<file path="src/rtl/muldiv_seq_if.sv">
// ----------------------------------------------------------------------------
// muldiv_seq_if
//
// Bundle of the request / response / pipeline-control signals of the RV32M
// multiply/divide sequencer.
//
// Handshake rules (both channels):
//   A transfer happens on a rising clock edge where valid and ready are both 1.
//   The producer keeps its payload stable while valid is high and ready is low.
//   Valid must never depend combinationally on ready.
//
// Signals:
//   flush      pipeline -> block  kill any in-flight operation
//   in_valid   pipeline -> block  request carries an operation
//   in_ready   block -> pipeline  block can accept (idle)
//   op         pipeline -> block  funct3 of the M-extension instruction
//   rs1_data   pipeline -> block  dividend / multiplicand
//   rs2_data   pipeline -> block  divisor / multiplier
//   rd_in      pipeline -> block  destination tag
//   out_valid  block -> writeback result available
//   out_ready  writeback -> block result consumed
//   out_result block -> writeback result value
//   out_rd     block -> writeback destination tag of the result
//   busy       block -> pipeline  operation in flight or result pending
//
// Modports: master = pipeline / writeback side, slave = the sequencer.
// ----------------------------------------------------------------------------
interface muldiv_seq_if #(
    parameter int XLEN = 32
);
    logic            flush;
    logic            in_valid;
    logic            in_ready;
    logic [2:0]      op;
    logic [XLEN-1:0] rs1_data;
    logic [XLEN-1:0] rs2_data;
    logic [4:0]      rd_in;
    logic            out_valid;
    logic            out_ready;
    logic [XLEN-1:0] out_result;
    logic [4:0]      out_rd;
    logic            busy;

    modport master (
        output flush, in_valid, op, rs1_data, rs2_data, rd_in, out_ready,
        input  in_ready, out_valid, out_result, out_rd, busy
    );

    modport slave (
        input  flush, in_valid, op, rs1_data, rs2_data, rd_in, out_ready,
        output in_ready, out_valid, out_result, out_rd, busy
    );
endinterface

</file>
<file path="src/rtl/muldiv_seq.sv">
// ----------------------------------------------------------------------------
// muldiv_seq
//
// Multi-cycle sequencer for the RV32M multiply/divide unit. One operation is
// accepted at a time; a shared datapath runs either a radix-2 shift-add
// multiplier or a restoring divider for 32 iterations, then holds the result
// until writeback takes it.
//
// Ports:
//   clk          rising-edge clock
//   rst          synchronous, active-high reset
//   bus          muldiv_seq_if.slave (request, response and flush/busy)
//   o_dbg_state  current FSM state (0 IDLE, 1 CALC, 2 DONE)
//   o_dbg_cnt    iteration counter
//
// Configuration macro:
//   MUXDIV_FAST_MUL_EN  when defined, multiplies complete with a single-cycle
//                       64-bit product and skip the iterative path.
//
// Datapath register usage:
//   multiply: r_a = multiplicand magnitude, {r_hi, r_lo} = accumulator whose
//             low half starts as the multiplier magnitude and shifts out
//   divide:   r_a = divisor magnitude, r_hi = partial remainder,
//             r_lo = dividend magnitude shifting into the quotient
// ----------------------------------------------------------------------------
module muldiv_seq #(
    parameter int XLEN = 32
) (
    input  logic                clk,
    input  logic                rst,
    muldiv_seq_if.slave         bus,
    output logic [1:0]          o_dbg_state,
    output logic [4:0]          o_dbg_cnt
);

    typedef enum logic [1:0] {
        S_IDLE = 2'd0,
        S_CALC = 2'd1,
        S_DONE = 2'd2
    } state_t;

    localparam logic [2:0] OP_MUL    = 3'b000;
    localparam logic [2:0] OP_MULH   = 3'b001;
    localparam logic [2:0] OP_MULHSU = 3'b010;
    localparam logic [2:0] OP_MULHU  = 3'b011;
    localparam logic [2:0] OP_DIV    = 3'b100;
    localparam logic [2:0] OP_DIVU   = 3'b101;
    localparam logic [2:0] OP_REM    = 3'b110;
    localparam logic [2:0] OP_REMU   = 3'b111;

    localparam logic [XLEN-1:0] INT_MIN  = {1'b1, {(XLEN-1){1'b0}}};
    localparam logic [XLEN-1:0] ALL_ONES = {XLEN{1'b1}};
    localparam logic [XLEN-1:0] ZERO     = {XLEN{1'b0}};

    // ------------------------------------------------------------------
    // Registers
    // ------------------------------------------------------------------
    state_t          r_state;
    logic [4:0]      r_cnt;
    logic [2:0]      r_op;
    logic [4:0]      r_rd;
    logic [XLEN-1:0] r_a;
    logic [XLEN-1:0] r_hi;
    logic [XLEN-1:0] r_lo;
    logic            r_neg_q;     // product / quotient must be negated
    logic            r_neg_r;     // remainder must be negated
    logic            r_out_valid;
    logic [XLEN-1:0] r_out_result;
    logic [4:0]      r_out_rd;

    // ------------------------------------------------------------------
    // Acceptance-side decode (operands straight from the request)
    // ------------------------------------------------------------------
    logic            w_signed_a;
    logic            w_signed_b;
    logic            w_is_div;
    logic            w_a_neg;
    logic            w_b_neg;
    logic [XLEN-1:0] w_a_mag;
    logic [XLEN-1:0] w_b_mag;
    logic            w_div_zero;
    logic            w_div_ovf;
    logic            w_special;
    logic [XLEN-1:0] w_special_result;

    always_comb begin
        w_signed_a = 1'b0;
        w_signed_b = 1'b0;
        case (bus.op)
            OP_MULH:        begin w_signed_a = 1'b1; w_signed_b = 1'b1; end
            OP_MULHSU:      begin w_signed_a = 1'b1; w_signed_b = 1'b0; end
            OP_DIV, OP_REM: begin w_signed_a = 1'b1; w_signed_b = 1'b1; end
            default:        begin w_signed_a = 1'b0; w_signed_b = 1'b0; end
        endcase
    end

    assign w_is_div = bus.op[2];
    assign w_a_neg  = w_signed_a & bus.rs1_data[XLEN-1];
    assign w_b_neg  = w_signed_b & bus.rs2_data[XLEN-1];
    // Magnitude of INT_MIN is 2^31, which is still correct read as unsigned.
    assign w_a_mag  = w_a_neg ? -bus.rs1_data : bus.rs1_data;
    assign w_b_mag  = w_b_neg ? -bus.rs2_data : bus.rs2_data;

    // Divide corner cases resolved at acceptance without iterating.
    assign w_div_zero = w_is_div && (bus.rs2_data == ZERO);
    assign w_div_ovf  = w_is_div && !bus.op[0] &&
                        (bus.rs1_data == INT_MIN) && (bus.rs2_data == ALL_ONES);
    assign w_special  = w_div_zero || w_div_ovf;

    always_comb begin
        w_special_result = ZERO;
        if (w_div_zero) begin
            // op[1] selects REM/REMU: remainder is the dividend itself.
            w_special_result = bus.op[1] ? bus.rs1_data : ALL_ONES;
        end else if (w_div_ovf) begin
            w_special_result = bus.op[1] ? ZERO : INT_MIN;
        end
    end

`ifdef MUXDIV_FAST_MUL_EN
    // Sign-extend to 64 bits; the low 64 bits of the unsigned product of the
    // extended operands equal the signed/mixed product.
    logic [2*XLEN-1:0] w_fast_a;
    logic [2*XLEN-1:0] w_fast_b;
    logic [2*XLEN-1:0] w_fast_prod;
    logic [XLEN-1:0]   w_fast_result;

    assign w_fast_a      = {{XLEN{w_a_neg}}, bus.rs1_data};
    assign w_fast_b      = {{XLEN{w_b_neg}}, bus.rs2_data};
    assign w_fast_prod   = w_fast_a * w_fast_b;
    assign w_fast_result = (bus.op == OP_MUL) ? w_fast_prod[XLEN-1:0]
                                              : w_fast_prod[2*XLEN-1:XLEN];
`endif

    // ------------------------------------------------------------------
    // One iteration of the shared datapath
    // ------------------------------------------------------------------
    logic [XLEN:0]   w_mul_sum;
    logic [XLEN-1:0] w_mul_hi_n;
    logic [XLEN-1:0] w_mul_lo_n;
    logic [XLEN:0]   w_div_shift;
    logic [XLEN:0]   w_div_diff;
    logic            w_div_ge;
    logic [XLEN-1:0] w_div_hi_n;
    logic [XLEN-1:0] w_div_lo_n;
    logic [XLEN-1:0] w_hi_n;
    logic [XLEN-1:0] w_lo_n;

    // Multiply: conditional add into the upper half, then shift the whole
    // 65-bit {carry, hi, lo} right by one.
    assign w_mul_sum  = {1'b0, r_hi} + {1'b0, (r_lo[0] ? r_a : ZERO)};
    assign w_mul_hi_n = w_mul_sum[XLEN:1];
    assign w_mul_lo_n = {w_mul_sum[0], r_lo[XLEN-1:1]};

    // Divide: shift {rem, quot} left, trial-subtract. The partial remainder is
    // always below the divisor, so bit XLEN of the difference is the borrow.
    assign w_div_shift = {r_hi, r_lo[XLEN-1]};
    assign w_div_diff  = w_div_shift - {1'b0, r_a};
    assign w_div_ge    = ~w_div_diff[XLEN];
    assign w_div_hi_n  = w_div_ge ? w_div_diff[XLEN-1:0] : w_div_shift[XLEN-1:0];
    assign w_div_lo_n  = {r_lo[XLEN-2:0], w_div_ge};

    assign w_hi_n = r_op[2] ? w_div_hi_n : w_mul_hi_n;
    assign w_lo_n = r_op[2] ? w_div_lo_n : w_mul_lo_n;

    // ------------------------------------------------------------------
    // Final sign correction and result select (used on the last iteration)
    // ------------------------------------------------------------------
    logic [2*XLEN-1:0] w_prod;
    logic [2*XLEN-1:0] w_prod_s;
    logic [XLEN-1:0]   w_quot_s;
    logic [XLEN-1:0]   w_rem_s;
    logic [XLEN-1:0]   w_final;

    assign w_prod   = {w_hi_n, w_lo_n};
    assign w_prod_s = r_neg_q ? -w_prod : w_prod;
    assign w_quot_s = r_neg_q ? -w_lo_n : w_lo_n;
    assign w_rem_s  = r_neg_r ? -w_hi_n : w_hi_n;

    always_comb begin
        w_final = ZERO;
        case (r_op)
            OP_MUL:                       w_final = w_prod_s[XLEN-1:0];
            OP_MULH, OP_MULHSU, OP_MULHU: w_final = w_prod_s[2*XLEN-1:XLEN];
            OP_DIV, OP_DIVU:              w_final = w_quot_s;
            OP_REM, OP_REMU:              w_final = w_rem_s;
            default:                      w_final = ZERO;
        endcase
    end

    // ------------------------------------------------------------------
    // FSM and datapath registers
    // ------------------------------------------------------------------
    always_ff @(posedge clk) begin
        if (rst) begin
            r_state      <= S_IDLE;
            r_cnt        <= 5'd0;
            r_op         <= 3'd0;
            r_rd         <= 5'd0;
            r_a          <= ZERO;
            r_hi         <= ZERO;
            r_lo         <= ZERO;
            r_neg_q      <= 1'b0;
            r_neg_r      <= 1'b0;
            r_out_valid  <= 1'b0;
            r_out_result <= ZERO;
            r_out_rd     <= 5'd0;
        end else if (bus.flush) begin
            // Flush beats acceptance and consumption; a pending result is lost.
            r_state     <= S_IDLE;
            r_cnt       <= 5'd0;
            r_out_valid <= 1'b0;
        end else begin
            case (r_state)
                S_IDLE: begin
                    if (bus.in_valid) begin
                        r_op    <= bus.op;
                        r_rd    <= bus.rd_in;
                        r_cnt   <= 5'd0;
                        r_hi    <= ZERO;
                        r_neg_q <= w_a_neg ^ w_b_neg;
                        if (w_is_div) begin
                            r_a     <= w_b_mag;
                            r_lo    <= w_a_mag;
                            r_neg_r <= w_a_neg;
                        end else begin
                            r_a     <= w_a_mag;
                            r_lo    <= w_b_mag;
                            r_neg_r <= 1'b0;
                        end
                        if (w_special) begin
                            r_state      <= S_DONE;
                            r_out_valid  <= 1'b1;
                            r_out_result <= w_special_result;
                            r_out_rd     <= bus.rd_in;
                        end
`ifdef MUXDIV_FAST_MUL_EN
                        else if (!w_is_div) begin
                            r_state      <= S_DONE;
                            r_out_valid  <= 1'b1;
                            r_out_result <= w_fast_result;
                            r_out_rd     <= bus.rd_in;
                        end
`endif
                        else begin
                            r_state <= S_CALC;
                        end
                    end
                end

                S_CALC: begin
                    r_hi  <= w_hi_n;
                    r_lo  <= w_lo_n;
                    r_cnt <= r_cnt + 5'd1;  // wraps back to 0 after the last step
                    if (r_cnt == 5'd31) begin
                        r_state      <= S_DONE;
                        r_out_valid  <= 1'b1;
                        r_out_result <= w_final;
                        r_out_rd     <= r_rd;
                    end
                end

                S_DONE: begin
                    if (bus.out_ready) begin
                        r_state     <= S_IDLE;
                        r_out_valid <= 1'b0;
                    end
                end

                default: begin
                    r_state     <= S_IDLE;
                    r_out_valid <= 1'b0;
                end
            endcase
        end
    end

    // ------------------------------------------------------------------
    // Outputs: all derived from registered state, none from request inputs
    // ------------------------------------------------------------------
    assign bus.in_ready   = (r_state == S_IDLE);
    assign bus.busy       = (r_state == S_CALC) || (r_state == S_DONE);
    assign bus.out_valid  = r_out_valid;
    assign bus.out_result = r_out_result;
    assign bus.out_rd     = r_out_rd;
    assign o_dbg_state    = r_state;
    assign o_dbg_cnt      = r_cnt;

endmodule

</file>
<file path="src/flat_wrapper.sv">
// flat-port wrapper written by rule: the top's interface ports become plain ports
module muldiv_seq_flat 
#(
    parameter int XLEN = 32
)
  (clk, rst, o_dbg_state, o_dbg_cnt, bus_flush, bus_in_valid, bus_op, bus_rs1_data, bus_rs2_data, bus_rd_in, bus_out_ready, bus_in_ready, bus_out_valid, bus_out_result, bus_out_rd, bus_busy);
  muldiv_seq_if #(.XLEN(XLEN)) bus_i ();
  input  logic clk;
  input  logic rst;
  output logic [1:0] o_dbg_state;
  output logic [4:0] o_dbg_cnt;
  input wire logic [$bits(bus_i.flush)-1:0] bus_flush;
  input wire logic [$bits(bus_i.in_valid)-1:0] bus_in_valid;
  input wire logic [$bits(bus_i.op)-1:0] bus_op;
  input wire logic [$bits(bus_i.rs1_data)-1:0] bus_rs1_data;
  input wire logic [$bits(bus_i.rs2_data)-1:0] bus_rs2_data;
  input wire logic [$bits(bus_i.rd_in)-1:0] bus_rd_in;
  input wire logic [$bits(bus_i.out_ready)-1:0] bus_out_ready;
  output wire logic [$bits(bus_i.in_ready)-1:0] bus_in_ready;
  output wire logic [$bits(bus_i.out_valid)-1:0] bus_out_valid;
  output wire logic [$bits(bus_i.out_result)-1:0] bus_out_result;
  output wire logic [$bits(bus_i.out_rd)-1:0] bus_out_rd;
  output wire logic [$bits(bus_i.busy)-1:0] bus_busy;
  assign bus_i.flush = bus_flush;
  assign bus_i.in_valid = bus_in_valid;
  assign bus_i.op = bus_op;
  assign bus_i.rs1_data = bus_rs1_data;
  assign bus_i.rs2_data = bus_rs2_data;
  assign bus_i.rd_in = bus_rd_in;
  assign bus_i.out_ready = bus_out_ready;
  assign bus_in_ready = bus_i.in_ready;
  assign bus_out_valid = bus_i.out_valid;
  assign bus_out_result = bus_i.out_result;
  assign bus_out_rd = bus_i.out_rd;
  assign bus_busy = bus_i.busy;
  muldiv_seq #(.XLEN(XLEN)) u_core (.clk(clk), .rst(rst), .bus(bus_i), .o_dbg_state(o_dbg_state), .o_dbg_cnt(o_dbg_cnt));
endmodule
</file>
<file path="config.mk">
export PLATFORM = asap7
export DESIGN_NAME = muldiv_seq_flat
export DESIGN_NICKNAME = d
export VERILOG_FILES = /design/src/rtl/muldiv_seq_if.sv /design/src/rtl/muldiv_seq.sv /design/src/flat_wrapper.sv
export SDC_FILE = /design/constraint.sdc
export NUM_CORES = 1
export LEC_CHECK = 0
export ABC_CLOCK_PERIOD_IN_PS = 840
export BUFFER_PORTS_ARGS = -buffer_cell BUFx2_ASAP7_75t_R
export CELL_PAD_IN_SITES_DETAIL_PLACEMENT = 1
export CELL_PAD_IN_SITES_GLOBAL_PLACEMENT = 2
export CORE_ASPECT_RATIO = 0.75
export CORE_MARGIN = 1
export CORE_UTILIZATION = 30
export CORNER = TC
export CTS_BUF_LIST = BUFx4_ASAP7_75t_R
export CTS_CLUSTER_DIAMETER = 8
export DETAILED_ROUTE_END_ITERATION = 8
export GPL_TIMING_DRIVEN = 1
export PLACE_DENSITY = 0.71
export SYNTH_ARGS = -nofsm -noshare
export SYNTH_HDL_FRONTEND = slang
export SYNTH_SLANG_ARGS = --single-unit
</file>
<file path="constraint.sdc">
# times in ps, capacitances in fF
create_clock -name clk -period 840 [get_ports clk]
set_clock_uncertainty 10 [all_clocks]
set_input_delay 168 -clock clk [delete_from_list [all_inputs] [get_ports clk]]
set_output_delay 168 -clock clk [all_outputs]
set_load 1 [all_outputs]
</file>
<file path="asap7_excerpts/config.mk">
# Some lines of asap7/config.mk
# A value set with ?= is a default, which the design's own settings replace.
export DONT_USE_CELLS          = *x1p*_ASAP7* *xp*_ASAP7*
export DONT_USE_CELLS          += SDF* ICG*
export MIN_ROUTING_LAYER       ?= M2
export MIN_CLK_ROUTING_LAYER   ?= M4
export MAX_ROUTING_LAYER       ?= M7
</file>
<file path="asap7_excerpts/tech.lef">
# Some lines of asap7/lef/asap7_tech_1x_201209.lef
LAYER M1
  TYPE ROUTING ;
  DIRECTION VERTICAL ;
  PITCH 0.036 ;
  WIDTH 0.018 ;
END M1
LAYER M2
  TYPE ROUTING ;
  DIRECTION HORIZONTAL ;
  WIDTH 0.018 ;
  PITCH 0.045 0.036 ;
END M2
LAYER M3
  TYPE ROUTING ;
  DIRECTION VERTICAL ;
  PITCH 0.036 ;
  WIDTH 0.018 ;
END M3
LAYER M4
  TYPE ROUTING ;
  DIRECTION HORIZONTAL ;
  PITCH 0.048 ;
  WIDTH 0.024 ;
END M4
LAYER M5
  TYPE ROUTING ;
  DIRECTION VERTICAL ;
  PITCH 0.048 ;
  WIDTH 0.024 ;
END M5
LAYER M6
  TYPE ROUTING ;
  DIRECTION HORIZONTAL ;
  PITCH 0.064 ;
  WIDTH 0.032 ;
END M6
LAYER M7
  TYPE ROUTING ;
  DIRECTION VERTICAL ;
  PITCH 0.064 ;
  WIDTH 0.032 ;
  TYPE ROUTING ;
  DIRECTION VERTICAL ;
END M7
# Some lines of asap7/lef/asap7sc7p5t_28_R_1x_220121a.lef
SITE asap7sc7p5t
  CLASS CORE ;
  SIZE 0.054 BY 0.270 ;
END asap7sc7p5t
</file>
<file path="asap7_excerpts/setRC.tcl">
# Some lines of asap7/setRC.tcl
# Resistance in kohm and capacitance in fF, per um of wire. Final timing uses extracted values instead.
set_layer_rc -layer M2 -resistance 4.62311E-02 -capacitance 1.84542E-01
set_layer_rc -layer M3 -resistance 3.63251E-02 -capacitance 1.53955E-01
set_layer_rc -layer M4 -resistance 2.03083E-02 -capacitance 1.89434E-01
set_layer_rc -layer M5 -resistance 1.93005E-02 -capacitance 1.71593E-01
set_layer_rc -layer M6 -resistance 1.18619E-02 -capacitance 1.76146E-01
set_layer_rc -layer M7 -resistance 1.25311E-02 -capacitance 1.47030E-01
set_wire_rc -signal -resistance 3.23151E-02 -capacitance 1.73323E-01
set_wire_rc -clock -resistance 5.13971E-02 -capacitance 1.44549E-01
</file>
<file path="asap7_excerpts/cells.lib">
/* Parts of the Liberty data used for synthesis and timing (excerpt, values as in the source).
   Cells: for some kinds of gate, the type with the most instances after synthesis of run 1. Some
   cells of the worst setup path after layout of run 1 are included. Some of that path's arcs have
   their delay table, with only the index points near the path's slews and loads. Of an arc's
   conditions, only those that set its delay on the path are kept. Further tables are examples, with
   their first few index points only. Units and nominal conditions, the same in each file, are given
   once. Everything else is left out. */
/* asap7/lib/NLDM/asap7sc7p5t_AO_RVT_TT_nldm_211120.lib.gz */
library (asap7sc7p5t_AO_RVT_TT_nldm_211120) {
  delay_model : table_lookup;
  capacitive_load_unit (1,ff);
  leakage_power_unit : "1pW";
  time_unit : "1ps";
  voltage_unit : "1V";
  nom_temperature : 25;
  nom_voltage : 0.7;
  operating_conditions (PVT_0P7V_25C) {
    process : 1;
    temperature : 25;
    voltage : 0.7;
  }
  lu_table_template (delay_template_7x7_x1) {
    variable_1 : input_net_transition;
    variable_2 : total_output_net_capacitance;
  }
  cell (AO21x1_ASAP7_75t_R) {
    area : 0.08748;
    leakage_power () {
      value : 121.333;
    }
    pin (Y) {
      direction : output;
      function : "(A1 * A2) + (B)";
      max_capacitance : 46.08;
    }
    pin (A1) {
      direction : input;
      capacitance : 0.556025;
    }
    pin (A2) {
      direction : input;
      capacitance : 0.57002;
    }
    pin (B) {
      direction : input;
      capacitance : 0.570737;
    }
  }
  cell (AOI211x1_ASAP7_75t_R) {
    area : 0.17496;
    pin (Y) {
      direction : output;
      function : "(!A1 * !B * !C) + (!A2 * !B * !C)";
      max_capacitance : 46.08;
      timing () {
        related_pin : "C";
        timing_sense : negative_unate;
        timing_type : combinational;
        when : "(!A1 * A2 * !B)";
        cell_rise (delay_template_7x7_x1) {
          index_1 ("5, 10, 20");
          index_2 ("2.88, 5.76");
          values ( \
            "24.8735, 41.5885", \
            "26.2581, 42.9843", \
            "29.0592, 45.8509" \
          );
        }
      }
    }
    pin (A1) {
      direction : input;
      capacitance : 0.821352;
    }
    pin (A2) {
      direction : input;
      capacitance : 0.905058;
    }
    pin (B) {
      direction : input;
      capacitance : 0.880672;
    }
    pin (C) {
      direction : input;
      capacitance : 0.96419;
    }
  }
}
/* asap7/lib/NLDM/asap7sc7p5t_INVBUF_RVT_TT_nldm_220122.lib.gz */
library (asap7sc7p5t_INVBUF_RVT_TT_nldm_211120) {
  cell (BUFx2_ASAP7_75t_R) {
    area : 0.0729;
    leakage_power () {
      value : 136.426;
    }
    pin (Y) {
      direction : output;
      function : "A";
      max_capacitance : 92.16;
    }
    pin (A) {
      direction : input;
      capacitance : 0.534279;
    }
  }
}
/* asap7/lib/NLDM/asap7sc7p5t_OA_RVT_TT_nldm_211120.lib.gz */
library (asap7sc7p5t_OA_RVT_TT_nldm_211120) {
  lu_table_template (delay_template_7x7_x1) {
    variable_1 : input_net_transition;
    variable_2 : total_output_net_capacitance;
  }
  cell (OA21x2_ASAP7_75t_R) {
    area : 0.10206;
    pin (Y) {
      direction : output;
      function : "(A1 * B) + (A2 * B)";
      max_capacitance : 92.16;
      timing () {
        related_pin : "A2";
        timing_sense : positive_unate;
        timing_type : combinational;
        cell_fall (delay_template_7x7_x1) {
          index_1 ("10, 20, 40");
          index_2 ("1.44, 2.88");
          values ( \
            "25.1128, 28.5773", \
            "28.2634, 31.7266", \
            "34.282, 37.7652" \
          );
        }
      }
    }
    pin (A1) {
      direction : input;
      capacitance : 0.554684;
    }
    pin (A2) {
      direction : input;
      capacitance : 0.584891;
    }
    pin (B) {
      direction : input;
      capacitance : 0.572654;
    }
  }
}
/* asap7/lib/NLDM/asap7sc7p5t_SEQ_RVT_TT_nldm_220123.lib */
library (asap7sc7p5t_SEQ_RVT_TT_nldm_220123) {
  lu_table_template (delay_template_7x7) {
    variable_1 : input_net_transition;
    variable_2 : total_output_net_capacitance;
  }
  power_lut_template (passive_power_template_7x1) {
    variable_1 : input_transition_time;
  }
  cell (DFFHQNx1_ASAP7_75t_R) {
    area : 0.2916;
    leakage_power () {
      value : 229.737;
    }
    pin (QN) {
      direction : output;
      function : "IQN";
      max_capacitance : 46.08;
      timing () {
        related_pin : "CLK";
        timing_sense : non_unate;
        timing_type : rising_edge;
        cell_rise (delay_template_7x7) {
          index_1 ("20, 40, 80");
          index_2 ("5.76, 11.52");
          values ( \
            "77.9935, 101.628", \
            "83.3979, 107.046", \
            "90.8352, 114.478" \
          );
        }
      }
    }
    pin (CLK) {
      direction : input;
      capacitance : 0.474736;
      internal_power () {
        when : "(!D * !QN)";
        fall_power (passive_power_template_7x1) {
          index_1 ("5, 10, 20");
          values ( \
            "0.573837, 0.570405, 0.564506" \
          );
        }
      }
    }
    pin (D) {
      direction : input;
      capacitance : 0.558822;
    }
    ff (IQN,IQNN) {
      clocked_on : "CLK";
      next_state : "!D";
    }
  }
}
/* asap7/lib/NLDM/asap7sc7p5t_SIMPLE_RVT_TT_nldm_211120.lib.gz */
library (asap7sc7p5t_SIMPLE_RVT_TT_nldm_211120) {
  lu_table_template (delay_template_7x7_x1) {
    variable_1 : input_net_transition;
    variable_2 : total_output_net_capacitance;
  }
  power_lut_template (power_template_7x7_x1) {
    variable_1 : input_transition_time;
    variable_2 : total_output_net_capacitance;
  }
  cell (AND2x2_ASAP7_75t_R) {
    area : 0.08748;
    leakage_power () {
      value : 149.786;
    }
    pin (Y) {
      direction : output;
      function : "(A * B)";
      max_capacitance : 92.16;
      timing () {
        related_pin : "A";
        timing_sense : positive_unate;
        timing_type : combinational;
        cell_fall (delay_template_7x7_x1) {
          index_1 ("10, 20");
          index_2 ("2.88, 5.76");
          values ( \
            "24.9537, 30.1952", \
            "28.5315, 33.8085" \
          );
        }
      }
    }
    pin (A) {
      direction : input;
      capacitance : 0.483326;
    }
    pin (B) {
      direction : input;
      capacitance : 0.526322;
    }
  }
  cell (OR4x1_ASAP7_75t_R) {
    area : 0.10206;
    pin (Y) {
      direction : output;
      function : "(A) + (B) + (C) + (D)";
      max_capacitance : 46.08;
      timing () {
        related_pin : "B";
        timing_sense : positive_unate;
        timing_type : combinational;
        cell_fall (delay_template_7x7_x1) {
          index_1 ("10, 20, 40");
          index_2 ("1.44, 2.88, 5.76");
          values ( \
            "39.434, 46.0291, 57.0658", \
            "41.6042, 48.1986, 59.2439", \
            "46.2311, 52.866, 63.899" \
          );
        }
      }
    }
    pin (A) {
      direction : input;
      capacitance : 0.596175;
    }
    pin (B) {
      direction : input;
      capacitance : 0.551855;
    }
    pin (C) {
      direction : input;
      capacitance : 0.547777;
    }
    pin (D) {
      direction : input;
      capacitance : 0.567232;
    }
  }
  cell (XNOR2x2_ASAP7_75t_R) {
    area : 0.16038;
    leakage_power () {
      value : 236.537;
    }
    pin (Y) {
      direction : output;
      function : "(A * B) + (!A * !B)";
      max_capacitance : 92.16;
      internal_power () {
        related_pin : "B";
        when : "!A";
        rise_power (power_template_7x7_x1) {
          index_1 ("5, 10, 20");
          index_2 ("1.44, 2.88, 5.76");
          values ( \
            "0.489691, 0.497529, 0.505231", \
            "0.485732, 0.493245, 0.500665", \
            "0.479902, 0.487415, 0.495257" \
          );
        }
      }
    }
    pin (A) {
      direction : input;
      capacitance : 0.972655;
    }
    pin (B) {
      direction : input;
      capacitance : 0.940348;
    }
  }
}
</file>
# == The excerpt's cells in the synthesized netlist of run 1 ==
# synth_cell_usage
cell_type,count,area_um2
AND2x2,233,20.383
AO21x1,207,18.108
BUFx2,201,14.653
XNOR2x2,181,29.029
DFFHQNx1,151,44.032
OA21x2,140,14.288
AOI211x1,49,8.573
OR4x1,26,2.654
types not in the excerpt (33),1322,143.453
all cells,2510,295.172

# == Worst setup path after layout of run 1, arc by arc ==
# With extracted wires. A load is pins plus wire; the timer also models wire resistance, so a delay can differ from the table's value at that load.
# layout_launch
path_type,register to register
launch_clock_arrival_ps,86.9
# layout_path_arcs
cell_type,pins,edges,wire_delay_in_ps,input_transition_ps,fanout,load_cap_fF,cell_delay_ps
DFFHQNx1,CLK -> QN,rise -> rise,0.0,29.4,11,9.94,96.5
XNOR2x2,A -> Y,rise -> fall,2.7,101.3,3,2.45,54.6
AND2x2,A -> Y,fall -> fall,0.3,17.1,4,3.06,27.7
OA211x2,B -> Y,fall -> fall,0.3,15.6,2,2.06,40.3
AOI211x1,C -> Y,fall -> rise,0.2,17.7,2,2.94,28.5
AO31x2,A2 -> Y,rise -> rise,0.7,47.6,7,6.70,41.1
OA21x2,A2 -> Y,rise -> rise,0.7,36.9,4,4.30,36.2
XNOR2x2,B -> Y,rise -> fall,0.6,26.1,16,18.50,66.6
OAI21x1,A1 -> Y,fall -> rise,9.7,81.4,6,7.66,61.7
AND4x1,C -> Y,rise -> rise,1.2,85.8,3,3.84,56.0
AND2x2,B -> Y,rise -> rise,1.6,44.5,6,4.71,37.5
AND3x1,A -> Y,rise -> rise,0.5,27.2,2,1.88,33.5
AND5x1,E -> Y,rise -> rise,0.3,24.5,4,3.91,56.0
NOR3x1,C -> Y,rise -> fall,0.6,44.2,1,0.85,24.2
OA21x2,A2 -> Y,fall -> fall,0.1,29.8,1,0.79,29.6
OR4x1,B -> Y,fall -> fall,0.1,12.9,1,1.82,41.7
AO32x1,A2 -> Y,fall -> fall,0.3,22.3,1,0.60,31.8
# layout_capture
arrival_time_ps,870.4
t_required_ps,916.4
path_slack_ps,46.0

==> reports/metrics.cfg, run 1 <==
[power]
switching_share_pct = 42.29
p_int_w = 0.0004611
power.switching_w = 0.0003382
powerDensity_nw_per_um2 = 2574
pwr-share-seq_pct = 29.9
ir_drop_mv = 1.020
clkPwrFrac_pct = 19.4
power.leakage_nw = 299.4
p_comb_share_pct = 50.7
total_power_w = 0.0007996

[clocking]
cts_setup_buffers = 0
clkLatencyLatePin_ps = 93
cts_tree = done
cts_max_path_buffers = 2
clkSinkCount = 151
path_clk_slew_ps = 31
h-tree-depth = 4
cts-root-buf = BUFx4
holdBufCountCts = 0
cts_buffers = 17
cts_resized = 0

[timing]
hold_viol_final = 0
tightest_slew_ps = 256.4
hold_slack_ps = 41.91
rsz0062_at_grt = no
max_freq_ghz = 1.259
final.setup.tns_ps = 0
relSlewSlack_pct = 19.87
min_period_ps = 794.0
final-setup-viol-count = 0
period_share_pct = 94.53
slew_viol_final = 0

[floorplanning]
rows = 100
initial_core_util_pct = 30.22
die-area_um2 = 1115
num_io_pins = 124
die_h_um = 29.16
design.core.area_um2 = 976.9
die_x_um = 38.22

[global_route]
grt_pass1_wl_um = 14960
grt_max_degree = 124
grt_usage_pct = 11.07
grt_pass1_vias = 22463
grt-ovfl-total = 0

[worst_hold_path]
hold_path.class = flip-flop to flip-flop
hold_depth = 1

[synthesis]
synth_cells = 2510
synth_area_um2 = 295.2
synth_area_leader_cell = DFFHQNx1
ys_warn_count = 1
netlist.area_leader.share_pct = 14.92
ys.flop_type = DFFHQNx1
synth_area_leaders = DFFHQNx1 15%, XNOR2x2 9.8%, AND2x2 6.9%
seq_area_frac_synth_pct = 14.92
synth_nets = 2589
postSynth.asyncResetShare_pct = 0
synth_seq_cells = 151
synth_cell_types = 41
syn_area_per_cell_um2 = 0.1176

[final_layout]
nFillCells = 5555
layout_common_cells = 233 x AND2x2, 207 x AO21x1, 181 x XNOR2x2, 148 x DFFHQNx1, 144 x INVx1
drive_gt1_share_pct = 46.88
final_nets = 2628
stdcell_count = 2813
insertedDiodeCount = 0
mostFrequentLayoutCell = AND2x2
fin_area_um2 = 310.6
area_delta_synth_final_pct = 5.236

[worst_setup_path]
critPathLaunchType = flip-flop
critPathKind = flip-flop to flip-flop
worstPathRequired_ps = 916
crit_fanout = 16
worstRegToRegCells = 16
crit_arrival_ps = 870
end_kind = flip-flop

[place]
portBuffers = 123
dpl_cell_area_um2 = 306.0
gp_congestion = 0.6195
placed_cells = 2781
post-dp-hpwl_um = 8497

[status]
outcome = completed

[routing]
drt-vias-per-instance = 9.370
routedWlPerCell_um = 3.803
first_iter_violations = 655
num_vias = 26358
route.detailed.drc = 0
first_pass_iters = 4
drt_wl_total_um = 10700
ant_nets = 0

[job]
drv_cap = 0

## stage by stage
step / worst slack (ps) / util, %
after floorplan: 8.519 / -
after global placement: 5.626 / 31.33
after detailed placement: -2.767 / 31.33
after CTS: 59.79 / 31.80
after global routing: 32.06 / 31.80
final: 45.98 / 31.80
## routing by layer
metal | vias to the layer above | global-route usage, % | wire [um]
M1 | 9117 | - | -
M2 | 15164 | 29.69 | 4668
M3 | 1893 | 18.71 | 4422
M4 | 182 | 4.330 | 1386
M5 | 2 | 1.772 | 219
M6 | 0 | 0 | 0
M7 | - | 0 | 0
## power groups by stage
stage          Combinational [W]  Sequential (W)  Clock [W]
6_report                0.000406        0.000239   0.000155
3_5_place_dp            0.000399        0.000248          0
3_3_place_gp            0.000397        0.000248          0
4_1_cts                 0.000400        0.000239   0.000156
2_1_floorplan           0.000329        0.000242          0
5_1_grt                 0.000418        0.000240   0.000162
## cell usage after synthesis, drive strengths merged (34+ instances only)
| cell type | instances |
|---|---|
| DFFHQN | 151 |
| MAJ | 34 |
| OA211 | 105 |
| AOI21 | 52 |
| INV | 146 |
| AND3 | 105 |
| OAI21 | 46 |
| OA21 | 140 |
| OR2 | 78 |
| XOR2 | 80 |
| AOI211 | 49 |
| OR3 | 75 |
| NOR2 | 118 |
| AO21 | 207 |
| NAND2 | 141 |
| BUF | 207 |
| OAI22 | 34 |
| AO32 | 37 |
| AND4 | 49 |
| AND2 | 233 |
| XNOR2 | 181 |
## cell families after synthesis
logic type | synth area share, %
DFF | 14.92
AOI/OAI and AO/OA | 34.50
xor gates and xnor gates | 14.18
and+or+nand+nor | 27.45
adders and majority gates | 1.650
buffers and inverters | 7.306
## cell type report
class / count / area [um2] / area share [%]
Multi-Input combinational cell: 2006 / 229.6 / 73.91
Sequential cell: 151 / 44.10 / 14.20
Timing Repair Buffer: 227 / 18.60 / 5.989
Tap cell: 251 / 7.319 / 2.356
Inverter: 146 / 6.430 / 2.070
Clock inverter: 15 / 2.858 / 0.9200
Clock buffer: 17 / 1.735 / 0.5586
## worst max-delay path, stage by stage (launching register included)
cell	delay, ps
DFFHQNx1	96
XNOR2x2	55
AND2x2	28
OA211x2	40
AOI211x1	29
AO31x2	41
OA21x2	36
XNOR2x2	67
OAI21x1	62
AND4x1	56
AND2x2	37
AND3x1	33
AND5x1	56
NOR3x1	24
OA21x2	30
OR4x1	42
AO32x1	32
## sequential cells by signal, summed over array words and instances (netlist names)
name,cells
u_core.r_neg_q,1
u_core.r_rd,5
u_core.r_neg_r,1
u_core.r_a,32
u_core.r_hi,32
u_core.bus.out_result,32
u_core.bus.out_rd,5
u_core.bus.out_valid,1
u_core.o_dbg_state,2
u_core.r_op,3
u_core.r_lo,32
u_core.o_dbg_cnt,5
## path summary, 6_finish.rpt
| path | slack [ps] | endpoint | from |
|---|---|---|---|
| worst max-delay path | 46 | u_core.bus.out_result[24] | u_core.r_hi[7] |
| worst min-delay path | 42 | u_core.bus.out_valid | u_core.bus.out_valid |
| worst max register to register | 46 | u_core.bus.out_result[24] | u_core.r_hi[7] |
| worst min register to register | 42 | u_core.bus.out_valid | u_core.bus.out_valid |
Note: power is estimated with default switching activity, not from simulation.
==> inputs of run 2 (changes only) <==
--- a/config.mk
+++ b/config.mk
@@ -17,7 +17,7 @@
 export CTS_CLUSTER_DIAMETER = 8
 export DETAILED_ROUTE_END_ITERATION = 8
 export GPL_TIMING_DRIVEN = 1
-export PLACE_DENSITY = 0.71
+export PLACE_DENSITY = 0.69
 export SYNTH_ARGS = -nofsm -noshare
 export SYNTH_HDL_FRONTEND = slang
 export SYNTH_SLANG_ARGS = --single-unit
==> reports/metrics.cfg, run 2 (synthesis gave the netlist of run 1 again) <==
[global_route]
grt_max_degree = 69  ; was 124
grt-ovfl-total = 0  ; unchanged
grt_pass1_wl_um = 15100  ; was 14,960 um
grt_pass1_vias = 22588  ; was 22.46k
grt_usage_pct = 11.20  ; was 11.07%

[final_layout]
insertedDiodeCount = 0  ; unchanged
final_nets = 2639  ; was 2,628
area_delta_synth_final_pct = 5.725  ; was 5.236%
nFillCells = 5520  ; was 5,555
mostFrequentLayoutCell = AND2x2  ; unchanged
fin_area_um2 = 312.1  ; was 310.6 um2
drive_gt1_share_pct = 47.10  ; was 46.88%
layout_common_cells = 233 x AND2x2, 207 x AO21x1, 181 x XNOR2x2, 148 x DFFHQNx1, 144 x INVx1  ; unchanged

[floorplanning]
num_io_pins = 124  ; unchanged
rows = 100  ; unchanged
design.core.area_um2 = 976.9  ; unchanged
die_x_um = 38.22  ; unchanged
die_h_um = 29.16  ; unchanged
die-area_um2 = 1115  ; unchanged
initial_core_util_pct = 30.22  ; unchanged

[timing]
fin_ws_ps = 39.58  ; was 45.98 ps
min_period_ps = 800.4  ; was 794.0 ps
rsz0062_at_grt = no  ; unchanged
period_share_pct = 95.29  ; was 94.53%
slew_viol_final = 0  ; unchanged
tightest_slew_ps = 237.2  ; was 256.4 ps
relSlewSlack_pct = 25.87  ; was 19.87%
final-setup-viol-count = 0  ; unchanged
max_freq_ghz = 1.249  ; was 1.259 GHz
hold_viol_final = 0  ; unchanged

[job]
drv_cap = 0  ; unchanged

[power]
ir_drop_mv = 1.043  ; was 1.020 mV
total_power_w = 0.0008097  ; was 0.0007996 W
p_int_w = 0.0004640  ; was 0.0004611 W
clkPwrFrac_pct = 20.1  ; was 19.4%
pwr-share-seq_pct = 29.5  ; was 29.9%
p_comb_share_pct = 50.4  ; was 50.7%
powerDensity_nw_per_um2 = 2595  ; was 2574 nW/um2
power.leakage_nw = 301.9  ; was 299.4 nW
switching_share_pct = 42.66  ; was 42.29%
power.switching_w = 0.0003454  ; was 0.0003382 W

[clocking]
cts_max_path_buffers = 2  ; unchanged
cts_setup_buffers = 0  ; unchanged
holdBufCountCts = 0  ; unchanged
cts-root-buf = BUFx4  ; unchanged
clkSinkCount = 151  ; unchanged
cts_resized = 0  ; unchanged
h-tree-depth = 4  ; unchanged
cts_buffers = 17  ; unchanged
clkLatencyLatePin_ps = 92  ; was 93 ps
path_clk_slew_ps = 33  ; was 31 ps
cts_tree = done  ; unchanged

[worst_setup_path]
crit_arrival_ps = 880  ; was 870 ps
end_kind = flip-flop  ; unchanged
critPathKind = flip-flop to flip-flop  ; unchanged
critPathLaunchType = flip-flop  ; unchanged
startpoint = u_core.r_hi[7]  ; unchanged
r2r_start = u_core.r_hi[7]  ; unchanged
crit_fanout = 17  ; was 16
worstPathRequired_ps = 919  ; was 916 ps

[routing]
first_iter_violations = 613  ; was 655
num_vias = 26550  ; was 26.36k
drt_wl_total_um = 10840  ; was 10,700 um
first_pass_iters = 4  ; unchanged
route.detailed.drc = 0  ; unchanged
routedWlPerCell_um = 3.838  ; was 3.803 um
drt-vias-per-instance = 9.402  ; was 9.370
ant_nets = 0  ; unchanged

[place]
portBuffers = 123  ; unchanged
dpl_cell_area_um2 = 307.1  ; was 306.0 um2
gp_congestion = 0.6220  ; was 0.6195
post-dp-hpwl_um = 8656  ; was 8497 um
pre_cts_ws_ps = -4.538  ; was -2.767 ps

[worst_hold_path]
hp-start = u_core.bus.out_valid  ; unchanged
hold_path.class = flip-flop to flip-flop  ; unchanged

[status]
outcome = completed  ; unchanged

-- run 2: cell types whose count changed in the layout (fill, tap and decap cells not counted) --
cell,previous run,this run
BUFx10,2,0
BUFx3,98,106
BUFx6f,5,10
CKINVDCx10,0,1
CKINVDCx6p67,2,3
CKINVDCx8,1,0
INVx2,2,1
INVx3,3,1
INVx4,0,3
INVx5,4,1
INVx8,1,3
-- run 2: path summary, 6_finish.rpt --
check                               to  slack [ps]  cells past startpoint
max          u_core.bus.out_result[24]          40                     16
min               u_core.bus.out_valid          42                      1
max reg2reg  u_core.bus.out_result[24]          40                     16
min reg2reg       u_core.bus.out_valid          42                      1
-- run 2: metrics by stage --
stage,utilization (%),hold WS (ps),setup TNS (ps),std cells
after global routing,31.95,42.50,0,2824
after global placement,31.43,43.09,0,2792
after floorplan,-,40.50,0,2510
final,31.95,41.82,0,2824
after detailed placement,31.43,42.82,-30.72,2792
after CTS,31.95,42.41,0,2824
-- run 2: area by class of cell --
type	instances	area, um2	area share, %
inverters	146	6.430	2.060
multi-input cells	2006	229.6	73.57
clock inverters	15	3.281	1.051
repair buffers	238	19.62	6.289
well taps	251	7.319	2.345
flip-flops and latches	151	44.10	14.13
clock buffers	17	1.735	0.5560
-- run 2: worst max-delay path, cell delays in order (launching register included) --
cell	delay [ps]
DFFHQNx1	98
XNOR2x2	56
AND2x2	28
OA211x2	41
AOI211x1	27
AO31x2	41
OA21x2	37
XNOR2x2	75
OAI21x1	61
AND4x1	52
AND2x2	38
AND3x1	33
AND5x1	56
NOR3x1	24
OA21x2	29
OR4x1	44
AO32x1	33
-- run 2: power groups by stage --
stage	Sequential, W	Combinational [W]	Clock [W]
finish	0.000239	0.000408	0.000163
detailed placement	0.000248	0.000402	0
floorplan	0.000242	0.000329	0
global placement	0.000248	0.000399	0
global route	0.000240	0.000420	0.000170
CTS	0.000239	0.000403	0.000163
-- run 2: layer usage --
| metal | track usage [%] | routed length, um | share of wire (%) | up-vias |
|---|---|---|---|---|
| M7 | 0 | 0 | 0 | - |
| M6 | 0 | 4 | 0.037 | 0 |
| M5 | 1.641 | 182 | 1.7 | 8 |
| M4 | 4.626 | 1335 | 12 | 196 |
| M3 | 19.15 | 4527 | 42 | 1917 |
| M2 | 29.62 | 4788 | 44 | 15290 |
| M1 | - | - | - | 9139 |
